--- src/rtl/count_direction_decoder.sv ---
// rtl/count_direction_decoder.sv - recovers and validates up/down direction from a sampled count stream
module count_direction_decoder #(
  parameter int WIDTH  = 3,
  parameter int LOCK_N = 2
) (
  input  logic             clk,
  input  logic             clear,
  input  logic [WIDTH-1:0] num_in,
  input  logic             valid_in,
  output logic             dir_out,
  output logic             locked,
  output logic             rev,
  output logic             step_err,
  output logic [7:0]       err_count,
  output logic [WIDTH-1:0] last_num
);

  typedef enum logic [1:0] {
    S_EMPTY  = 2'd0,
    S_TRACK  = 2'd1,
    S_LOCKED = 2'd2
  } state_t;

  localparam logic [3:0]       LOCK_RUN = 4'(LOCK_N);
  localparam logic [WIDTH-1:0] DELTA_UP = WIDTH'(1);
  localparam logic [WIDTH-1:0] DELTA_DN = '1;

  state_t           state_q, state_d;
  logic             cand_q, cand_d;
  logic [3:0]       run_q, run_d;
  logic             dir_q, dir_d;
  logic             locked_q, locked_d;
  logic             rev_q, rev_d;
  logic             step_err_q, step_err_d;
  logic [7:0]       err_count_q, err_count_d;
  logic [WIDTH-1:0] last_num_q, last_num_d;

  logic [WIDTH-1:0] delta;
  logic             is_up, is_dn, is_bad, step_dn;

  // Classify the incoming sample against the last accepted one (mod 2^WIDTH, so wrap is legal)
  always_comb begin
    delta   = num_in - last_num_q;
    is_up   = (delta == DELTA_UP);
    is_dn   = (delta == DELTA_DN);
    is_bad  = !(is_up || is_dn || (delta == '0));
    step_dn = is_dn;
  end

  // Next-state and registered-output logic; pulses default low so idle cycles clear them
  always_comb begin
    state_d     = state_q;
    cand_d      = cand_q;
    run_d       = run_q;
    dir_d       = dir_q;
    locked_d    = locked_q;
    rev_d       = 1'b0;
    step_err_d  = 1'b0;
    err_count_d = err_count_q;
    last_num_d  = last_num_q;

    if (valid_in) begin
      last_num_d = num_in;
      case (state_q)
        S_EMPTY: begin
          run_d   = 4'd0;
          state_d = S_TRACK;
        end
        S_TRACK: begin
          if (is_bad) begin
            step_err_d  = 1'b1;
            err_count_d = (err_count_q == 8'hFF) ? err_count_q : err_count_q + 8'd1;
            run_d       = 4'd0;
          end else if (is_up || is_dn) begin
            if ((step_dn == cand_q) && (run_q != 4'd0)) begin
              run_d = (run_q >= LOCK_RUN) ? LOCK_RUN : run_q + 4'd1;
            end else begin
              cand_d = step_dn;
              run_d  = 4'd1;
            end
            if (run_d >= LOCK_RUN) begin
              state_d  = S_LOCKED;
              dir_d    = cand_d;
              locked_d = 1'b1;
            end
          end
        end
        S_LOCKED: begin
          if (is_bad) begin
            step_err_d  = 1'b1;
            err_count_d = (err_count_q == 8'hFF) ? err_count_q : err_count_q + 8'd1;
            run_d       = 4'd0;
            state_d     = S_TRACK;
            locked_d    = 1'b0;
          end else if ((is_up || is_dn) && (step_dn != dir_q)) begin
            // A clean opposite step is a legitimate mode change of the counter
            dir_d = ~dir_q;
            rev_d = 1'b1;
          end
        end
        default: state_d = S_EMPTY;
      endcase
    end
  end

  // State register with asynchronous active-low clear discarding all history
  always_ff @(posedge clk or negedge clear) begin
    if (!clear) begin
      state_q     <= S_EMPTY;
      cand_q      <= 1'b0;
      run_q       <= 4'd0;
      dir_q       <= 1'b0;
      locked_q    <= 1'b0;
      rev_q       <= 1'b0;
      step_err_q  <= 1'b0;
      err_count_q <= 8'd0;
      last_num_q  <= '0;
    end else begin
      state_q     <= state_d;
      cand_q      <= cand_d;
      run_q       <= run_d;
      dir_q       <= dir_d;
      locked_q    <= locked_d;
      rev_q       <= rev_d;
      step_err_q  <= step_err_d;
      err_count_q <= err_count_d;
      last_num_q  <= last_num_d;
    end
  end

  assign dir_out   = dir_q;
  assign locked    = locked_q;
  assign rev       = rev_q;
  assign step_err  = step_err_q;
  assign err_count = err_count_q;
  assign last_num  = last_num_q;

endmodule

--- config.mk ---
export PLATFORM = asap7
export DESIGN_NAME = count_direction_decoder
export DESIGN_NICKNAME = d
export VERILOG_FILES = /design/src/rtl/count_direction_decoder.sv
export SDC_FILE = /design/constraint.sdc
export NUM_CORES = 1
export LEC_CHECK = 0
export BUFFER_PORTS_ARGS = -buffer_cell BUFx2_ASAP7_75t_R
export CORE_MARGIN = 1.2
export CORE_UTILIZATION = 56
export CORNER = TC
export DETAILED_ROUTE_END_ITERATION = 8
export GPL_ROUTABILITY_DRIVEN = 0
export HOLD_SLACK_MARGIN = 10.0
export PLACE_DENSITY_LB_ADDON = 0.12
export REMOVE_ABC_BUFFERS = 1
export SYNTH_ARGS = -nofsm -noshare
export SYNTH_HDL_FRONTEND = slang
export SYNTH_SLANG_ARGS = --single-unit
--- constraint.sdc ---
# times in ps, capacitances in fF
create_clock -name clk -period 435 [get_ports clk]
set_clock_uncertainty 10 [all_clocks]
set_input_delay 65.25 -clock clk [delete_from_list [all_inputs] [get_ports clk]]
set_output_delay 65.25 -clock clk [all_outputs]
set_load 2 [all_outputs]
--- asap7_excerpts/config.mk ---
# Excerpt of asap7/config.mk
# The design's config.mk overrides what is set with ?=.
export DONT_USE_CELLS          = *x1p*_ASAP7* *xp*_ASAP7*
export DONT_USE_CELLS          += SDF* ICG*
export PLACE_DENSITY ?= 0.60
export MIN_ROUTING_LAYER       ?= M2
export MIN_CLK_ROUTING_LAYER   ?= M4
export MAX_ROUTING_LAYER       ?= M7
--- asap7_excerpts/tech.lef ---
# Excerpt of asap7/lef/asap7_tech_1x_201209.lef
LAYER M2
  TYPE ROUTING ;
  DIRECTION HORIZONTAL ;
  WIDTH 0.018 ;
  PITCH 0.045 0.036 ;
END M2
LAYER M3
  TYPE ROUTING ;
  DIRECTION VERTICAL ;
  PITCH 0.036 ;
  WIDTH 0.018 ;
END M3
LAYER M4
  TYPE ROUTING ;
  DIRECTION HORIZONTAL ;
  PITCH 0.048 ;
  WIDTH 0.024 ;
END M4
LAYER M5
  TYPE ROUTING ;
  DIRECTION VERTICAL ;
  PITCH 0.048 ;
  WIDTH 0.024 ;
END M5
LAYER M6
  TYPE ROUTING ;
  DIRECTION HORIZONTAL ;
  PITCH 0.064 ;
  WIDTH 0.032 ;
END M6
LAYER M7
  TYPE ROUTING ;
  DIRECTION VERTICAL ;
  PITCH 0.064 ;
  WIDTH 0.032 ;
  TYPE ROUTING ;
  DIRECTION VERTICAL ;
END M7
# Excerpt of asap7/lef/asap7sc7p5t_28_R_1x_220121a.lef
SITE asap7sc7p5t
  CLASS CORE ;
  SIZE 0.054 BY 0.270 ;
END asap7sc7p5t
--- asap7_excerpts/setRC.tcl ---
# Excerpt of asap7/setRC.tcl
# Resistance in kohm and capacitance in fF, per um of wire. Final timing uses extracted values instead.
set_layer_rc -layer M2 -resistance 4.62311E-02 -capacitance 1.84542E-01
set_layer_rc -layer M3 -resistance 3.63251E-02 -capacitance 1.53955E-01
set_layer_rc -layer M4 -resistance 2.03083E-02 -capacitance 1.89434E-01
set_layer_rc -layer M5 -resistance 1.93005E-02 -capacitance 1.71593E-01
set_layer_rc -layer M6 -resistance 1.18619E-02 -capacitance 1.76146E-01
set_layer_rc -layer M7 -resistance 1.25311E-02 -capacitance 1.47030E-01
set_wire_rc -signal -resistance 3.23151E-02 -capacitance 1.73323E-01
set_wire_rc -clock -resistance 5.13971E-02 -capacitance 1.44549E-01
--- asap7_excerpts/cells.lib ---
/* An excerpt, not the whole library; the values are those that the flow read. Cells: for some kinds
   of gate, the type with the most instances after synthesis of the first run. It also covers part
   of the worst setup path after layout of the first run. Delay tables are given for some arcs of
   that path, cut to the rows and columns near its slews and loads. Further tables are examples,
   with their first few index points only. All files have the units and conditions of the first.
   Other cells, attributes and tables are omitted. */
/* asap7/lib/NLDM/asap7sc7p5t_AO_RVT_TT_nldm_211120.lib.gz */
library (asap7sc7p5t_AO_RVT_TT_nldm_211120) {
  delay_model : table_lookup;
  capacitive_load_unit (1,ff);
  leakage_power_unit : "1pW";
  time_unit : "1ps";
  voltage_unit : "1V";
  nom_temperature : 25;
  nom_voltage : 0.7;
  operating_conditions (PVT_0P7V_25C) {
    process : 1;
    temperature : 25;
    voltage : 0.7;
  }
  lu_table_template (delay_template_7x7_x1) {
    variable_1 : input_net_transition;
    variable_2 : total_output_net_capacitance;
  }
  cell (AO21x1_ASAP7_75t_R) {
    area : 0.08748;
    pin (Y) {
      direction : output;
      function : "(A1 * A2) + (B)";
      timing () {
        related_pin : "A2";
        timing_sense : positive_unate;
        timing_type : combinational;
        cell_rise (delay_template_7x7_x1) {
          index_1 ("20, 40, 80");
          index_2 ("2.88, 5.76, 11.52");
          values ( \
            "30.5382, 42.0399, 64.8235", \
            "34.7902, 46.37, 69.168", \
            "40.339, 51.9906, 75.0325" \
          );
        }
      }
    }
    pin (A1) {
      direction : input;
      capacitance : 0.556025;
    }
    pin (A2) {
      direction : input;
      capacitance : 0.57002;
    }
    pin (B) {
      direction : input;
      capacitance : 0.570737;
    }
  }
}
/* asap7/lib/NLDM/asap7sc7p5t_INVBUF_RVT_TT_nldm_220122.lib.gz */
library (asap7sc7p5t_INVBUF_RVT_TT_nldm_211120) {
  lu_table_template (delay_template_7x7_x1) {
    variable_1 : input_net_transition;
    variable_2 : total_output_net_capacitance;
  }
  power_lut_template (power_template_7x7_x1) {
    variable_1 : input_transition_time;
    variable_2 : total_output_net_capacitance;
  }
  cell (INVx1_ASAP7_75t_R) {
    area : 0.04374;
    leakage_power () {
      value : 51.1588;
    }
    pin (Y) {
      direction : output;
      function : "!A";
      timing () {
        related_pin : "A";
        timing_sense : negative_unate;
        timing_type : combinational;
        cell_fall (delay_template_7x7_x1) {
          index_1 ("80, 160");
          index_2 ("1.44, 2.88");
          values ( \
            "23.7179, 33.1966", \
            "31.2389, 44.3655" \
          );
        }
      }
      internal_power () {
        related_pin : "A";
        rise_power (power_template_7x7_x1) {
          index_1 ("5, 10, 20");
          index_2 ("0.72, 1.44, 2.88");
          values ( \
            "0.121576, 0.124757, 0.126906", \
            "0.116237, 0.119238, 0.120157", \
            "0.114365, 0.116262, 0.120033" \
          );
        }
      }
    }
    pin (A) {
      direction : input;
      capacitance : 0.619928;
    }
  }
}
/* asap7/lib/NLDM/asap7sc7p5t_SEQ_RVT_TT_nldm_220123.lib */
library (asap7sc7p5t_SEQ_RVT_TT_nldm_220123) {
  lu_table_template (delay_template_7x7) {
    variable_1 : input_net_transition;
    variable_2 : total_output_net_capacitance;
  }
  power_lut_template (passive_power_template_7x1) {
    variable_1 : input_transition_time;
  }
  cell (DFFASRHQNx1_ASAP7_75t_R) {
    area : 0.37908;
    leakage_power () {
      value : 288.555;
    }
    pin (QN) {
      direction : output;
      function : "IQN";
      timing () {
        related_pin : "CLK";
        timing_sense : non_unate;
        timing_type : rising_edge;
        cell_fall (delay_template_7x7) {
          index_1 ("20, 40");
          index_2 ("2.88, 5.76");
          values ( \
            "72.3062, 85.7377", \
            "77.9739, 91.4094" \
          );
        }
      }
    }
    pin (CLK) {
      direction : input;
      capacitance : 0.462899;
      internal_power () {
        when : "(!D * !RESETN * !SETN * !QN)";
        rise_power (passive_power_template_7x1) {
          index_1 ("5, 10, 20");
          values ( \
            "0.267014, 0.264108, 0.259228" \
          );
        }
      }
    }
    pin (D) {
      direction : input;
      capacitance : 0.561679;
    }
    pin (RESETN) {
      direction : input;
      capacitance : 0.73979;
    }
    pin (SETN) {
      direction : input;
      capacitance : 1.07945;
    }
    ff (IQN,IQNN) {
      clear : "!SETN";
      clocked_on : "CLK";
      next_state : "!D";
      preset : "!RESETN";
    }
  }
}
/* asap7/lib/NLDM/asap7sc7p5t_SIMPLE_RVT_TT_nldm_211120.lib.gz */
library (asap7sc7p5t_SIMPLE_RVT_TT_nldm_211120) {
  lu_table_template (delay_template_7x7_x1) {
    variable_1 : input_net_transition;
    variable_2 : total_output_net_capacitance;
  }
  cell (AND2x2_ASAP7_75t_R) {
    area : 0.08748;
    leakage_power () {
      value : 149.786;
    }
    pin (Y) {
      direction : output;
      function : "(A * B)";
    }
    pin (A) {
      direction : input;
      capacitance : 0.483326;
    }
    pin (B) {
      direction : input;
      capacitance : 0.526322;
    }
  }
  cell (AND3x1_ASAP7_75t_R) {
    area : 0.08748;
    pin (Y) {
      direction : output;
      function : "(A * B * C)";
      timing () {
        related_pin : "C";
        timing_sense : positive_unate;
        timing_type : combinational;
        cell_rise (delay_template_7x7_x1) {
          index_1 ("10, 20, 40");
          index_2 ("0.72, 1.44, 2.88");
          values ( \
            "24.2844, 28.0267, 34.4878", \
            "26.0358, 29.7683, 36.2138", \
            "28.9377, 32.7618, 39.3041" \
          );
        }
      }
    }
    pin (A) {
      direction : input;
      capacitance : 0.589755;
    }
    pin (B) {
      direction : input;
      capacitance : 0.553015;
    }
    pin (C) {
      direction : input;
      capacitance : 0.55229;
    }
  }
  cell (NAND2x1_ASAP7_75t_R) {
    area : 0.08748;
    leakage_power () {
      value : 91.2355;
    }
    pin (Y) {
      direction : output;
      function : "(!A) + (!B)";
      timing () {
        related_pin : "A";
        timing_sense : negative_unate;
        timing_type : combinational;
        cell_rise (delay_template_7x7_x1) {
          index_1 ("40, 80");
          index_2 ("0.72, 1.44");
          values ( \
            "21.3315, 25.3203", \
            "29.1912, 34.8475" \
          );
        }
      }
    }
    pin (A) {
      direction : input;
      capacitance : 0.990183;
    }
    pin (B) {
      direction : input;
      capacitance : 0.990331;
    }
  }
  cell (NOR2x1_ASAP7_75t_R) {
    area : 0.08748;
    pin (Y) {
      direction : output;
      function : "(!A * !B)";
      timing () {
        related_pin : "A";
        timing_sense : negative_unate;
        timing_type : combinational;
        cell_rise (delay_template_7x7_x1) {
          index_1 ("40, 80, 160");
          index_2 ("1.44, 2.88, 5.76");
          values ( \
            "20.6124, 27.3509, 39.1046", \
            "25.9927, 34.468, 48.3573", \
            "32.434, 43.7216, 61.7229" \
          );
        }
      }
    }
    pin (A) {
      direction : input;
      capacitance : 1.00136;
    }
    pin (B) {
      direction : input;
      capacitance : 1.01718;
    }
  }
}
# [The excerpt's cells in the synthesized netlist of the first run]
[synth_cell_usage] lib_cell="INVx1" count=26 area_um2=1.137
[synth_cell_usage] lib_cell="DFFASRHQNx1" count=20 area_um2=7.582
[synth_cell_usage] lib_cell="NAND2x1" count=9 area_um2=0.787
[synth_cell_usage] lib_cell="AND2x2" count=8 area_um2=0.700
[synth_cell_usage] lib_cell="AO21x1" count=8 area_um2=0.700
[synth_cell_usage] lib_cell="AND3x1" count=6 area_um2=0.525
[synth_cell_usage] lib_cell="NOR2x1" count=4 area_um2=0.350
[synth_cell_usage] lib_cell="other types (20)" count=47 area_um2=6.080
[synth_cell_usage] lib_cell="all cells" count=128 area_um2=17.860

# [Slew, load and delay along the final worst setup path of the first run]
# Extracted parasitics: loads include the wires, and delays are computed at the effective capacitance, not at the whole load.
[layout_path_start] kind="reg2reg" launch_clock_arrival_ps=46.9
[layout_arcs] lib_cell="DFFASRHQNx1" pins="CLK -> QN" edges="rise -> fall" input_wire_delay_ps=0.0 in_slew_ps=34.3 fanout=4 output_load_fF=3.92 arc_delay_ps=81.0
[layout_arcs] lib_cell="NOR2x1" pins="A -> Y" edges="fall -> rise" input_wire_delay_ps=0.3 in_slew_ps=46.5 fanout=1 output_load_fF=1.53 arc_delay_ps=21.9
[layout_arcs] lib_cell="FAx1" pins="CI -> SN" edges="rise -> rise" input_wire_delay_ps=0.1 in_slew_ps=23.1 fanout=6 output_load_fF=3.76 arc_delay_ps=93.5
[layout_arcs] lib_cell="INVx1" pins="A -> Y" edges="rise -> fall" input_wire_delay_ps=0.3 in_slew_ps=116.6 fanout=3 output_load_fF=2.35 arc_delay_ps=34.1
[layout_arcs] lib_cell="NAND2x1" pins="A -> Y" edges="fall -> rise" input_wire_delay_ps=0.2 in_slew_ps=41.1 fanout=1 output_load_fF=0.70 arc_delay_ps=21.4
[layout_arcs] lib_cell="AO21x1" pins="A2 -> Y" edges="rise -> rise" input_wire_delay_ps=0.1 in_slew_ps=20.7 fanout=4 output_load_fF=3.37 arc_delay_ps=32.5
[layout_arcs] lib_cell="AND3x4" pins="B -> Y" edges="rise -> rise" input_wire_delay_ps=0.2 in_slew_ps=34.4 fanout=6 output_load_fF=5.10 arc_delay_ps=37.4
[layout_arcs] lib_cell="AND3x1" pins="C -> Y" edges="rise -> rise" input_wire_delay_ps=0.2 in_slew_ps=20.1 fanout=2 output_load_fF=2.65 arc_delay_ps=35.1
[layout_arcs] lib_cell="XNOR2x1" pins="B -> Y" edges="rise -> rise" input_wire_delay_ps=0.2 in_slew_ps=29.8 fanout=1 output_load_fF=0.74 arc_delay_ps=24.7
[layout_capture] arrival_ps=430.1 required_ps=452.9 setup_slack_ps=22.8

==> run summary, run 1 <==
R2r worst-path depth = 8
Initial DRC count = 9
Worst EP required = 453 ps
Status = finished clean
Leakage = 13.5 nW
Final Slew Violations = 0
M3 WL post-DR = 142 µm
Post-route ant nets = 0
GRT Util Overall = 0.0547
Vias = 1209
Sink Count = 20
Num CTS Buffers = 3
IO Pins = 21
CTS root buf = BUFx2
Dpl cells = 205
Inserted Diodes = 0
Crit-path max FO = 6
Cell Area, Synth = 17.9 µm²
Max frequency = 2430 MHz
Die area = 64.8 µm²
Initial Utilization = 0.595
Critical Path AT = 430 ps
Post-synth cell types = 27
P&R area growth vs syn = 20.3%
Clock share of power = 0.117
Relative slew slack = 0.636
Crit Path Category = reg -> reg
Max Cap Viol = 0
RSZ-0062 raised after global routing = no
I/O Buffers = 20
Hold_buf cts = 0
Comb pwr share = 0.503
Final setup vio count = 0
Fin crit share = 0.948
DPL Wire Length = 227 µm
DRC Markers = 0
DRT Pass-1 Iters = 2
Area of the multi-input gates = 8.88 µm²
Minimum clock period = 412 ps
Pwr Density = 12500 mW/mm²
Post-layout util = 0.716
Finished Layout Cells = 209
Syn_area_per_cell = 0.140 µm²
Worst hold path class = in -> async
Sw Ratio = 0.395
Layout cell share with drive strength beyond 1 = 0.320
Postcts setup bufs = 0
Largest net degree at the start of global routing = 21
Final global-route overflow total = 0
Routed WL per cell = 1.34 µm
Setup crit start kind = flip-flop
H-tree depth = 1
Number of global-route vias before repair = 1140
Fin Setup TNS = 0 ps
Sequential power share = 0.380
Setup WS post-layout = 22.8 ps
Synth area leaders = DFFASRHQNx1 42%, INVx1 6.4%, XNOR2x1 4.9%
Register area = 7.58 µm²
Routed wire length = 281 µm
Yosys top cell by area = DFFASRHQNx1
Pint = 0.000163 W
Total power = 0.000269 W
Nets = 177
Post-synthesis sequential area ratio = 0.424
TritonCTS clock tree = done
Core Region = 30.0 µm²
M4 WL = 23 µm
Clock latency on the worst-skew pair = 47 ps
Pre-CTS setup slack = 15.3 ps
Worst slew pin tran = 117 ps
CTS max path bufs = 2
Cts repair resizes = 0
Synth Register Bits = 20
Die W = 8.05 µm
Gate count of the mapped netlist = 128
VDD IR-drop max = 7410 µV
Final hold viol count = 0
Vias per cell = 5.78
First-pass GRT wire length = 487 µm
Clock slew at reported path FFs = 34 ps
Floorplan row count = 20
CP endpoint kind = flip-flop
Net Sw Power = 0.000106 W
Synth Warn # = 1
Die H = 8.05 µm
WL M2 = 103 µm
Synth top area share = 0.424
Filler cells = 172
## synth_stat cells
cell type / instances
AND3x4: 1
AO31x2: 1
AO21x1: 8
XNOR2x2: 3
TIEHIx1: 1
OR3x2: 1
NAND3x1: 1
NAND2x1: 9
XOR2x2: 4
OR3x1: 2
AO21x2: 3
AND3x1: 6
BUFx6f: 1
NOR2x1: 4
AOI21x1: 5
XNOR2x1: 5
OR4x1: 3
FAx1: 1
OR5x1: 2
AND2x2: 8
OA21x2: 5
DFFASRHQNx1: 20
OA22x2: 1
INVx1: 26
AND4x1: 3
BUFx2: 1
OA211x2: 3
## layout make-up
cell class                 instances  area share
sequential                        20       0.353
tap                               40      0.0543
multi-input combinational         79       0.413
inverter                          26      0.0529
timing repair buffer              20      0.0678
tie                               20      0.0407
clock buffer                       4      0.0183
## stage by stage
| step | hold slack, ps | cell area [µm²] |
|---|---|---|
| final | 12.9 | 21.5 |
| after floorplan | 34.1 | 18.5 |
| after global placement | 52.2 | 21.1 |
| after global routing | 12.4 | 21.5 |
| after detailed placement | 52.6 | 21.1 |
| after CTS | 13.4 | 21.5 |
## registers in the layout, indices dropped and copies added, names as in the netlist
name and flops:
run_q 2, locked 1, cand_q 1, step_err 1, rev 1, err_count 8, last_num 3, dir_out 1
state_q 2
## placed cells by master, fill, tap and decap left out
cell type    Yosys  layout
AND2x2           8       8
AND3x1           6       6
AND3x4           1       1
AND4x1           3       3
AO21x1           8       8
AO21x2           3       3
AO31x2           1       1
AOI21x1          5       5
BUFx2            1      23
BUFx8            0       1
DFFASRHQNx1     20      20
FAx1             1       1
INVx1           26      26
NAND2x1          9       9
NAND3x1          1       1
NOR2x1           4       4
OA211x2          3       3
OA21x2           5       5
OA22x2           1       1
OR3x1            2       2
OR3x2            1       1
OR4x1            3       3
OR5x1            2       2
TIEHIx1          1      20
XNOR2x1          5       5
XNOR2x2          3       3
XOR2x2           4       4
## power by group through the flow
stage	Clock (W)	Combinational, W	Sequential, W
2_1_floorplan	0	0.000109	0.000101
3_3_place_gp	0	0.000134	0.000104
3_5_place_dp	0	0.000135	0.000104
4_1_cts	0.0000318	0.000136	0.000102
5_1_grt	0.0000334	0.000143	0.000104
6_report	0.0000315	0.000135	0.000102
## final timing paths
path                                          start                        to  slack, ps
max in group asynchronous                     clear  err_count[0]$_DFFE_PN0P_        379
hold / removal                                clear  err_count[6]$_DFFE_PN0P_         13
min in group clk                          num_in[2]   last_num[2]$_DFFE_PN0P_         43
setup / recovery            last_num[0]$_DFFE_PN0P_  err_count[5]$_DFFE_PN0P_         23
hold reg to reg            err_count[2]$_DFFE_PN0P_  err_count[2]$_DFFE_PN0P_         51
setup reg to reg            last_num[0]$_DFFE_PN0P_  err_count[5]$_DFFE_PN0P_         23
## per-layer routing
metal	global-route usage	part of all wire
M2	0.115	0.37
M3	0.112	0.51
M4	0.0192	0.082
M5	0.0203	0.039
M6	0	0
M7	0	0
## worst max-delay path: stages, from the launching register on
cell,delay [ps]
DFFASRHQNx1,81
NOR2x1,22
FAx1,94
INVx1,34
NAND2x1,21
AO21x1,33
AND3x4,37
AND3x1,35
XNOR2x1,25
## cell families after synthesis
logic type               Yosys count  synth area share
AND/OR/NAND/NOR                   40             0.216
flip-flops                        20             0.424
other                              1           0.00245
AO/OA/AOI/OAI                     26             0.158
XOR/XNOR                          12             0.112
adder cells (fa/ha/maj)            1            0.0114
buffers and inverters             28            0.0759
(Power assumes the default switching activity.)
==> run 2: changes to the inputs <==
--- a/config.mk
+++ b/config.mk
@@ -7,7 +7,7 @@
 export LEC_CHECK = 0
 export BUFFER_PORTS_ARGS = -buffer_cell BUFx2_ASAP7_75t_R
 export CORE_MARGIN = 1.2
-export CORE_UTILIZATION = 56
+export CORE_UTILIZATION = 51
 export CORNER = TC
 export DETAILED_ROUTE_END_ITERATION = 8
 export GPL_ROUTABILITY_DRIVEN = 0
==> constraint.sdc (replaced) <==
# times in ps, capacitances in fF
create_clock -name clk -period 370 [get_ports clk]
set_clock_uncertainty 10 [all_clocks]
set_input_delay 55.5 -clock clk [delete_from_list [all_inputs] [get_ports clk]]
set_output_delay 55.5 -clock clk [all_outputs]
set_load 2 [all_outputs]
==> run summary, run 2 (synthesis results as in run 1) <==
CP top delay family = simple AND/OR/NAND/NOR gates
H-tree depth = 1
Worst EP required = 389 ps
Floorplan row count = 21
Final Slew Violations = 0
I/O Buffers = 20
DRC Markers = 0
Core Region = 33.1 µm²
Worst setup path endpoint = err_count[5]$_DFFE_PN0P_
Worst hold path class = in -> async
Area of the multi-input gates = 8.88 µm²
Final hold viol count = 0
Critical-path cell list = INVx1 > FAx1 > INVx1 > NAND2x1 > AO21x1 > AND3x4 > AND3x1 > XNOR2x1
RSZ-0062 raised after global routing = no
Setup crit start kind = flip-flop
Worst r2r src = last_num[1]$_DFFE_PN0P_
GRT Util Overall = 0.0552
Register area = 7.58 µm²
Slowest stage delay, CP = 69 ps
Routed wire length = 288 µm
Largest net degree at the start of global routing = 21
Total power = 0.000312 W
Clock latency on the worst-skew pair = 47 ps
Critical path buffers and inverters = 2
Crit-path max FO = 6
Fin crit share = 0.941
DRT Pass-1 Iters = 2
First-pass GRT wire length = 497 µm
Relative slew slack = 0.729
CTS max path bufs = 2
IO Pins = 21
Number of global-route vias before repair = 1187
Post-layout util = 0.659
Status = finished clean
Worst slew pin tran = 86.9 ps
CP endpoint kind = flip-flop
Nets = 181
Fin Setup TNS = 0 ps
Critical Path AT = 367 ps
Filler cells = 195
Crit Path Category = reg -> reg
Die W = 8.32 µm
R2r worst-path depth = 8
Cell mode on critical path = INVx1
Die H = 8.32 µm
Post-route ant nets = 0
Commonest non-fill, non-tap cell in the layout = INVx1
Cts repair resizes = 0
Max frequency = 2870 MHz
TritonCTS clock tree = done
Final global-route overflow total = 0
Layout cell share with drive strength beyond 1 = 0.335
Setup WS post-layout = 22.0 ps
P&R area growth vs syn = 22.0%
Pwr Density = 14300 mW/mm²
Leakage = 13.8 nW
Pre-CTS setup slack = 17.3 ps
DPL Wire Length = 238 µm
Slowest cell on crit path = DFFASRHQNx1
Routed WL per cell = 1.34 µm
R2R setup slack = 22 ps
Vias per cell = 5.53
Num CTS Buffers = 3
Largest register FFs = 8
VDD IR-drop max = 10800 µV
Die area = 69.2 µm²
Stages on the worst setup path = 8
Initial DRC count = 36
Inserted Diodes = 0
Max Cap Viol = 0
Critical Path Start = last_num[1]$_DFFE_PN0P_
Worst reg2reg path endpoint = err_count[5]$_DFFE_PN0P_
Sink Count = 20
Initial Utilization = 0.540
Vias = 1190
Minimum clock period = 348 ps
CTS root buf = BUFx2
Final setup vio count = 0
Commonest non-fill, non-tap cells in the layout = 26 x INVx1, 24 x BUFx2, 20 x DFFASRHQNx1, 20 x TIEHIx1, 9 x NAND2x1
Clock slew at reported path FFs = 38 ps
run 2: changes by cell type in the layout (fill, tap and decap cells not counted), sizes merged:
cell  before  now
INV       26   27
BUF       24   27
run 2: repair_timing:
item | in CTS | in global routing
hold endpoints to repair | 20 | 0
setup buffers | 0 | 0
endpoints found under the setup margin | 0 | 1
hold buffers | 1 | 0
run 2: worst min path at each step:
stage | depth (start not counted) | endpoint | slack [ps]
final | 2 | err_count[6]$_DFFE_PN0P_ | 16
after global routing | 2 | err_count[6]$_DFFE_PN0P_ | 17
after CTS | 2 | err_count[6]$_DFFE_PN0P_ | 17
after detailed placement | 1 | err_count[3]$_DFFE_PN0P_ | 53
after global placement | 1 | err_count[3]$_DFFE_PN0P_ | 52
after floorplan | 0 | cand_q$_DFFE_PN0P_ | 24
run 2: layout make-up:
type                    instances  area share
clock buffers                   3      0.0100
clock inverters                 1     0.00335
inverters                      26      0.0522
multi-input cells              79       0.408
flip-flops and latches         20       0.348
well taps                      42      0.0562
tie cells                      20      0.0402
repair buffers                 24      0.0823
run 2: per-stage QoR:
step	area, µm²	instances	hold slack (ps)
after floorplan	18.5	145	24.3
after global placement	21.4	210	52.1
after detailed placement	21.4	210	52.6
after CTS	21.8	215	16.9
after global routing	21.8	215	16.8
final	21.8	215	16.1
run 2: metal layers:
layer / wire, µm / global-route usage
M2: 112 / 0.119
M6: 0 / 0
M4: 17 / 0.0157
M3: 147 / 0.116
M5: 11 / 0.0182
M7: 0 / 0
run 2: power by group:
group	internal, W	switching, W
logic	0.0000809	0.0000808
registers	0.0000950	0.0000251
clock network	0.00000956	0.0000207
total	0.000185	0.000127
==> run 3: changes to the inputs <==
--- a/config.mk
+++ b/config.mk
@@ -5,9 +5,10 @@
 export SDC_FILE = /design/constraint.sdc
 export NUM_CORES = 1
 export LEC_CHECK = 0
+export ABC_AREA = 1
 export BUFFER_PORTS_ARGS = -buffer_cell BUFx2_ASAP7_75t_R
 export CORE_MARGIN = 1.2
-export CORE_UTILIZATION = 51
+export CORE_UTILIZATION = 52
 export CORNER = TC
 export DETAILED_ROUTE_END_ITERATION = 8
 export GPL_ROUTABILITY_DRIVEN = 0
==> run summary, run 3 <==
Leakage = 18.6 nW
Layout cell share with drive strength beyond 1 = 0.318
Syn_area_per_cell = 0.133 µm²
Synth Warn # = 1
CTS root buf = BUFx2
R2R setup slack = 12 ps
Yosys top cell by area = DFFASRHQNx1
Inserted Diodes = 0
First-pass GRT wire length = 636 µm
Max Cap Viol = 0
Cell Area, Synth = 21.7 µm²
Die H = 8.86 µm
Post-synthesis sequential area ratio = 0.349
Setup WS post-layout = 11.6 ps
DRT Pass-1 Iters = 2
Number of global-route vias before repair = 1498
Commonest non-fill, non-tap cells in the layout = 30 x INVx1, 26 x OAI21x1, 24 x BUFx2
Initial DRC count = 14
Routed wire length = 367 µm
Pre-CTS setup slack = 1.81 ps
Post-synth top cells = 31 x INVx1, 26 x OAI21x1, 20 x DFFASRHQNx1, 15 x NOR2x1, 11 x NAND2x1
Status = finished clean
Largest register FFs = 8
CP top delay family = simple AND/OR/NAND/NOR gates
Post-route ant nets = 0
Fin crit share = 0.969
Synth area leaders = DFFASRHQNx1 35%, OAI21x1 14%, INVx1 6.2%
P&R area growth vs syn = 23.5%
Initial Utilization = 0.549
Commonest non-fill, non-tap cell in the layout = INVx1
Clock latency on the worst-skew pair = 49 ps
DRC Markers = 0
Largest net degree at the start of global routing = 21
Cell mode on critical path = NOR2x2
Final global-route overflow total = 0
R2r worst-path depth = 12
Synth Register Bits = 20
Sink Count = 20
Synth top area share = 0.349
Num CTS Buffers = 3
Setup crit start kind = flip-flop
Clock slew at reported path FFs = 39 ps
Routed WL per cell = 1.38 µm
Gate count of the mapped netlist = 163
Critical Path AT = 382 ps
Worst setup path endpoint = err_count[2]$_DFFE_PN0P_
VDD IR-drop max = 4580 µV
DPL Wire Length = 306 µm
TritonCTS clock tree = done
Critical path buffers and inverters = 2
GRT Util Overall = 0.0617
Minimum clock period = 358 ps
Core Region = 39.6 µm²
Placed cell area = 26.0 µm²
Pwr Density = 11600 mW/mm²
Worst hold path class = in -> reg
Vias = 1496
CTS max path bufs = 2
Filler cells = 231
CP endpoint kind = flip-flop
Critical Path Start = last_num[0]$_DFFE_PN0P_
Most used DFF post-synth = DFFASRHQNx1
Crit Path Category = reg -> reg
Max frequency = 2790 MHz
Die W = 8.86 µm
Final hold viol count = 0
Crit-path max FO = 4
Floorplan row count = 23
IO Pins = 21
Final setup vio count = 0
Post-layout util = 0.678
Post-synth cell types = 32
Die area = 78.5 µm²
Worst EP required = 394 ps
Design area = 26.8 µm²
Critical-path cell list = NOR2x1 > FAx1 > INVx1 > NAND2x1 > INVx2 > OAI21x1 > NAND2x2 > NOR2x2 > NAND2x2 > NOR2x2 > AND2x4 > NOR2x2
Stages on the worst setup path = 12
Slowest stage delay, CP = 71 ps
H-tree depth = 1
Worst slew pin tran = 90.5 ps
Vias per cell = 5.62
Relative slew slack = 0.717
Slowest cell on crit path = DFFASRHQNx1
Count leader, synth = INVx1
I/O Buffers = 20
Worst r2r src = last_num[0]$_DFFE_PN0P_
Ys async rst share = 1.00
RSZ-0062 raised after global routing = yes
Final Slew Violations = 0
Worst reg2reg path endpoint = err_count[2]$_DFFE_PN0P_
Nets = 228
-- run 3: cell count changes after synthesis, sizes merged, moves of 5 or more --
cell / previous run / this run
INV: 26 / 35
AO21: 11 / 6
NAND2: 9 / 14
XNOR2: 8 / 3
NOR2: 4 / 19
OAI21: 0 / 26
-- run 3: worst min-delay path by stage --
stage / from / to / slack (ps) / cells after the start
after floorplan: clear / cand_q$_DFFE_PN0P_ / 24 / 0
after global placement: err_count[7]$_DFFE_PN0P_ / err_count[7]$_DFFE_PN0P_ / 57 / 1
after detailed placement: err_count[7]$_DFFE_PN0P_ / err_count[7]$_DFFE_PN0P_ / 58 / 1
after CTS: num_in[1] / last_num[1]$_DFFE_PN0P_ / 13 / 2
after global routing: num_in[1] / last_num[1]$_DFFE_PN0P_ / 12 / 2
final: num_in[1] / last_num[1]$_DFFE_PN0P_ / 14 / 2
-- run 3: final cells by class --
cell class / count / area [µm²] / share of cell area
clock inverters: 1 / 0.0729 / 0.00272
well taps: 46 / 1.34 / 0.0500
tie cells: 20 / 0.875 / 0.0326
repair buffers: 36 / 2.84 / 0.106
inverters: 35 / 1.66 / 0.0620
clock buffers: 3 / 0.219 / 0.00816
multi-input cells: 105 / 12.2 / 0.456
flip-flops and latches: 20 / 7.58 / 0.283
-- run 3: through the flow --
step | total power [W] | TNS, ps | cells | hold WS, ps
after detailed placement | 0.000281 | 0 | 256 | 58.3
after global placement | 0.000279 | 0 | 256 | 57.1
final | 0.000312 | 0 | 266 | 13.9
after global routing | 0.000326 | -40.3 | 266 | 12.3
after CTS | 0.000312 | 0 | 261 | 13.3
after floorplan | 0.000243 | -1093 | 180 | 24.3
-- run 3: power breakdown --
part	internal [W]	leakage, nW	switching, W	total, W
registers	0.0000814	3.39	0.0000169	0.0000983
logic	0.0000745	15.0	0.000108	0.000183
clock network	0.00000957	0.281	0.0000218	0.0000313
-- run 3: worst reg2reg max path: cells and delay by family, from the launching register on --
kind                     cells  stage delay [ps]
flip-flops                   1               70
AO/OA/AOI/OAI                1               16
buffers and inverters        2               37
adder cells (fa/ha/maj)      1               57
AND/OR/NAND/NOR              8              154
-- run 3: kinds of logic (layout without fill, tap and decap cells) --
family | after synthesis | after routing | share of synthesized area
buffers and inverters | 37 | 75 | 0.0860
adders and majority gates | 1 | 1 | 0.00940
DFF | 20 | 20 | 0.349
and+or+nand+nor | 49 | 49 | 0.242
other | 1 | 20 | 0.00201
xor gates and xnor gates | 11 | 11 | 0.0826
AOI/OAI and AO/OA | 44 | 44 | 0.229
-- run 3: layer usage --
metal / share of wire / vias to the layer above / wire (µm) / track usage
M6: 0 / 0 / 0 / 0
M5: 0.027 / 0 / 10 / 0.0159
M7: 0 / - / 0 / 0
M2: 0.38 / 839 / 140 / 0.129
M4: 0.057 / 13 / 21 / 0.0189
M3: 0.53 / 49 / 195 / 0.134
M1: - / 595 / - / -
-- run 3: timing repair --
item | 4_1_cts | 5_1_grt
setup buffers | 0 | 5
hold buffers | 1 | 0
hold endpoints to repair | 20 | 0
setup endpoints to repair | 0 | 13
gates resized for setup | 0 | 1
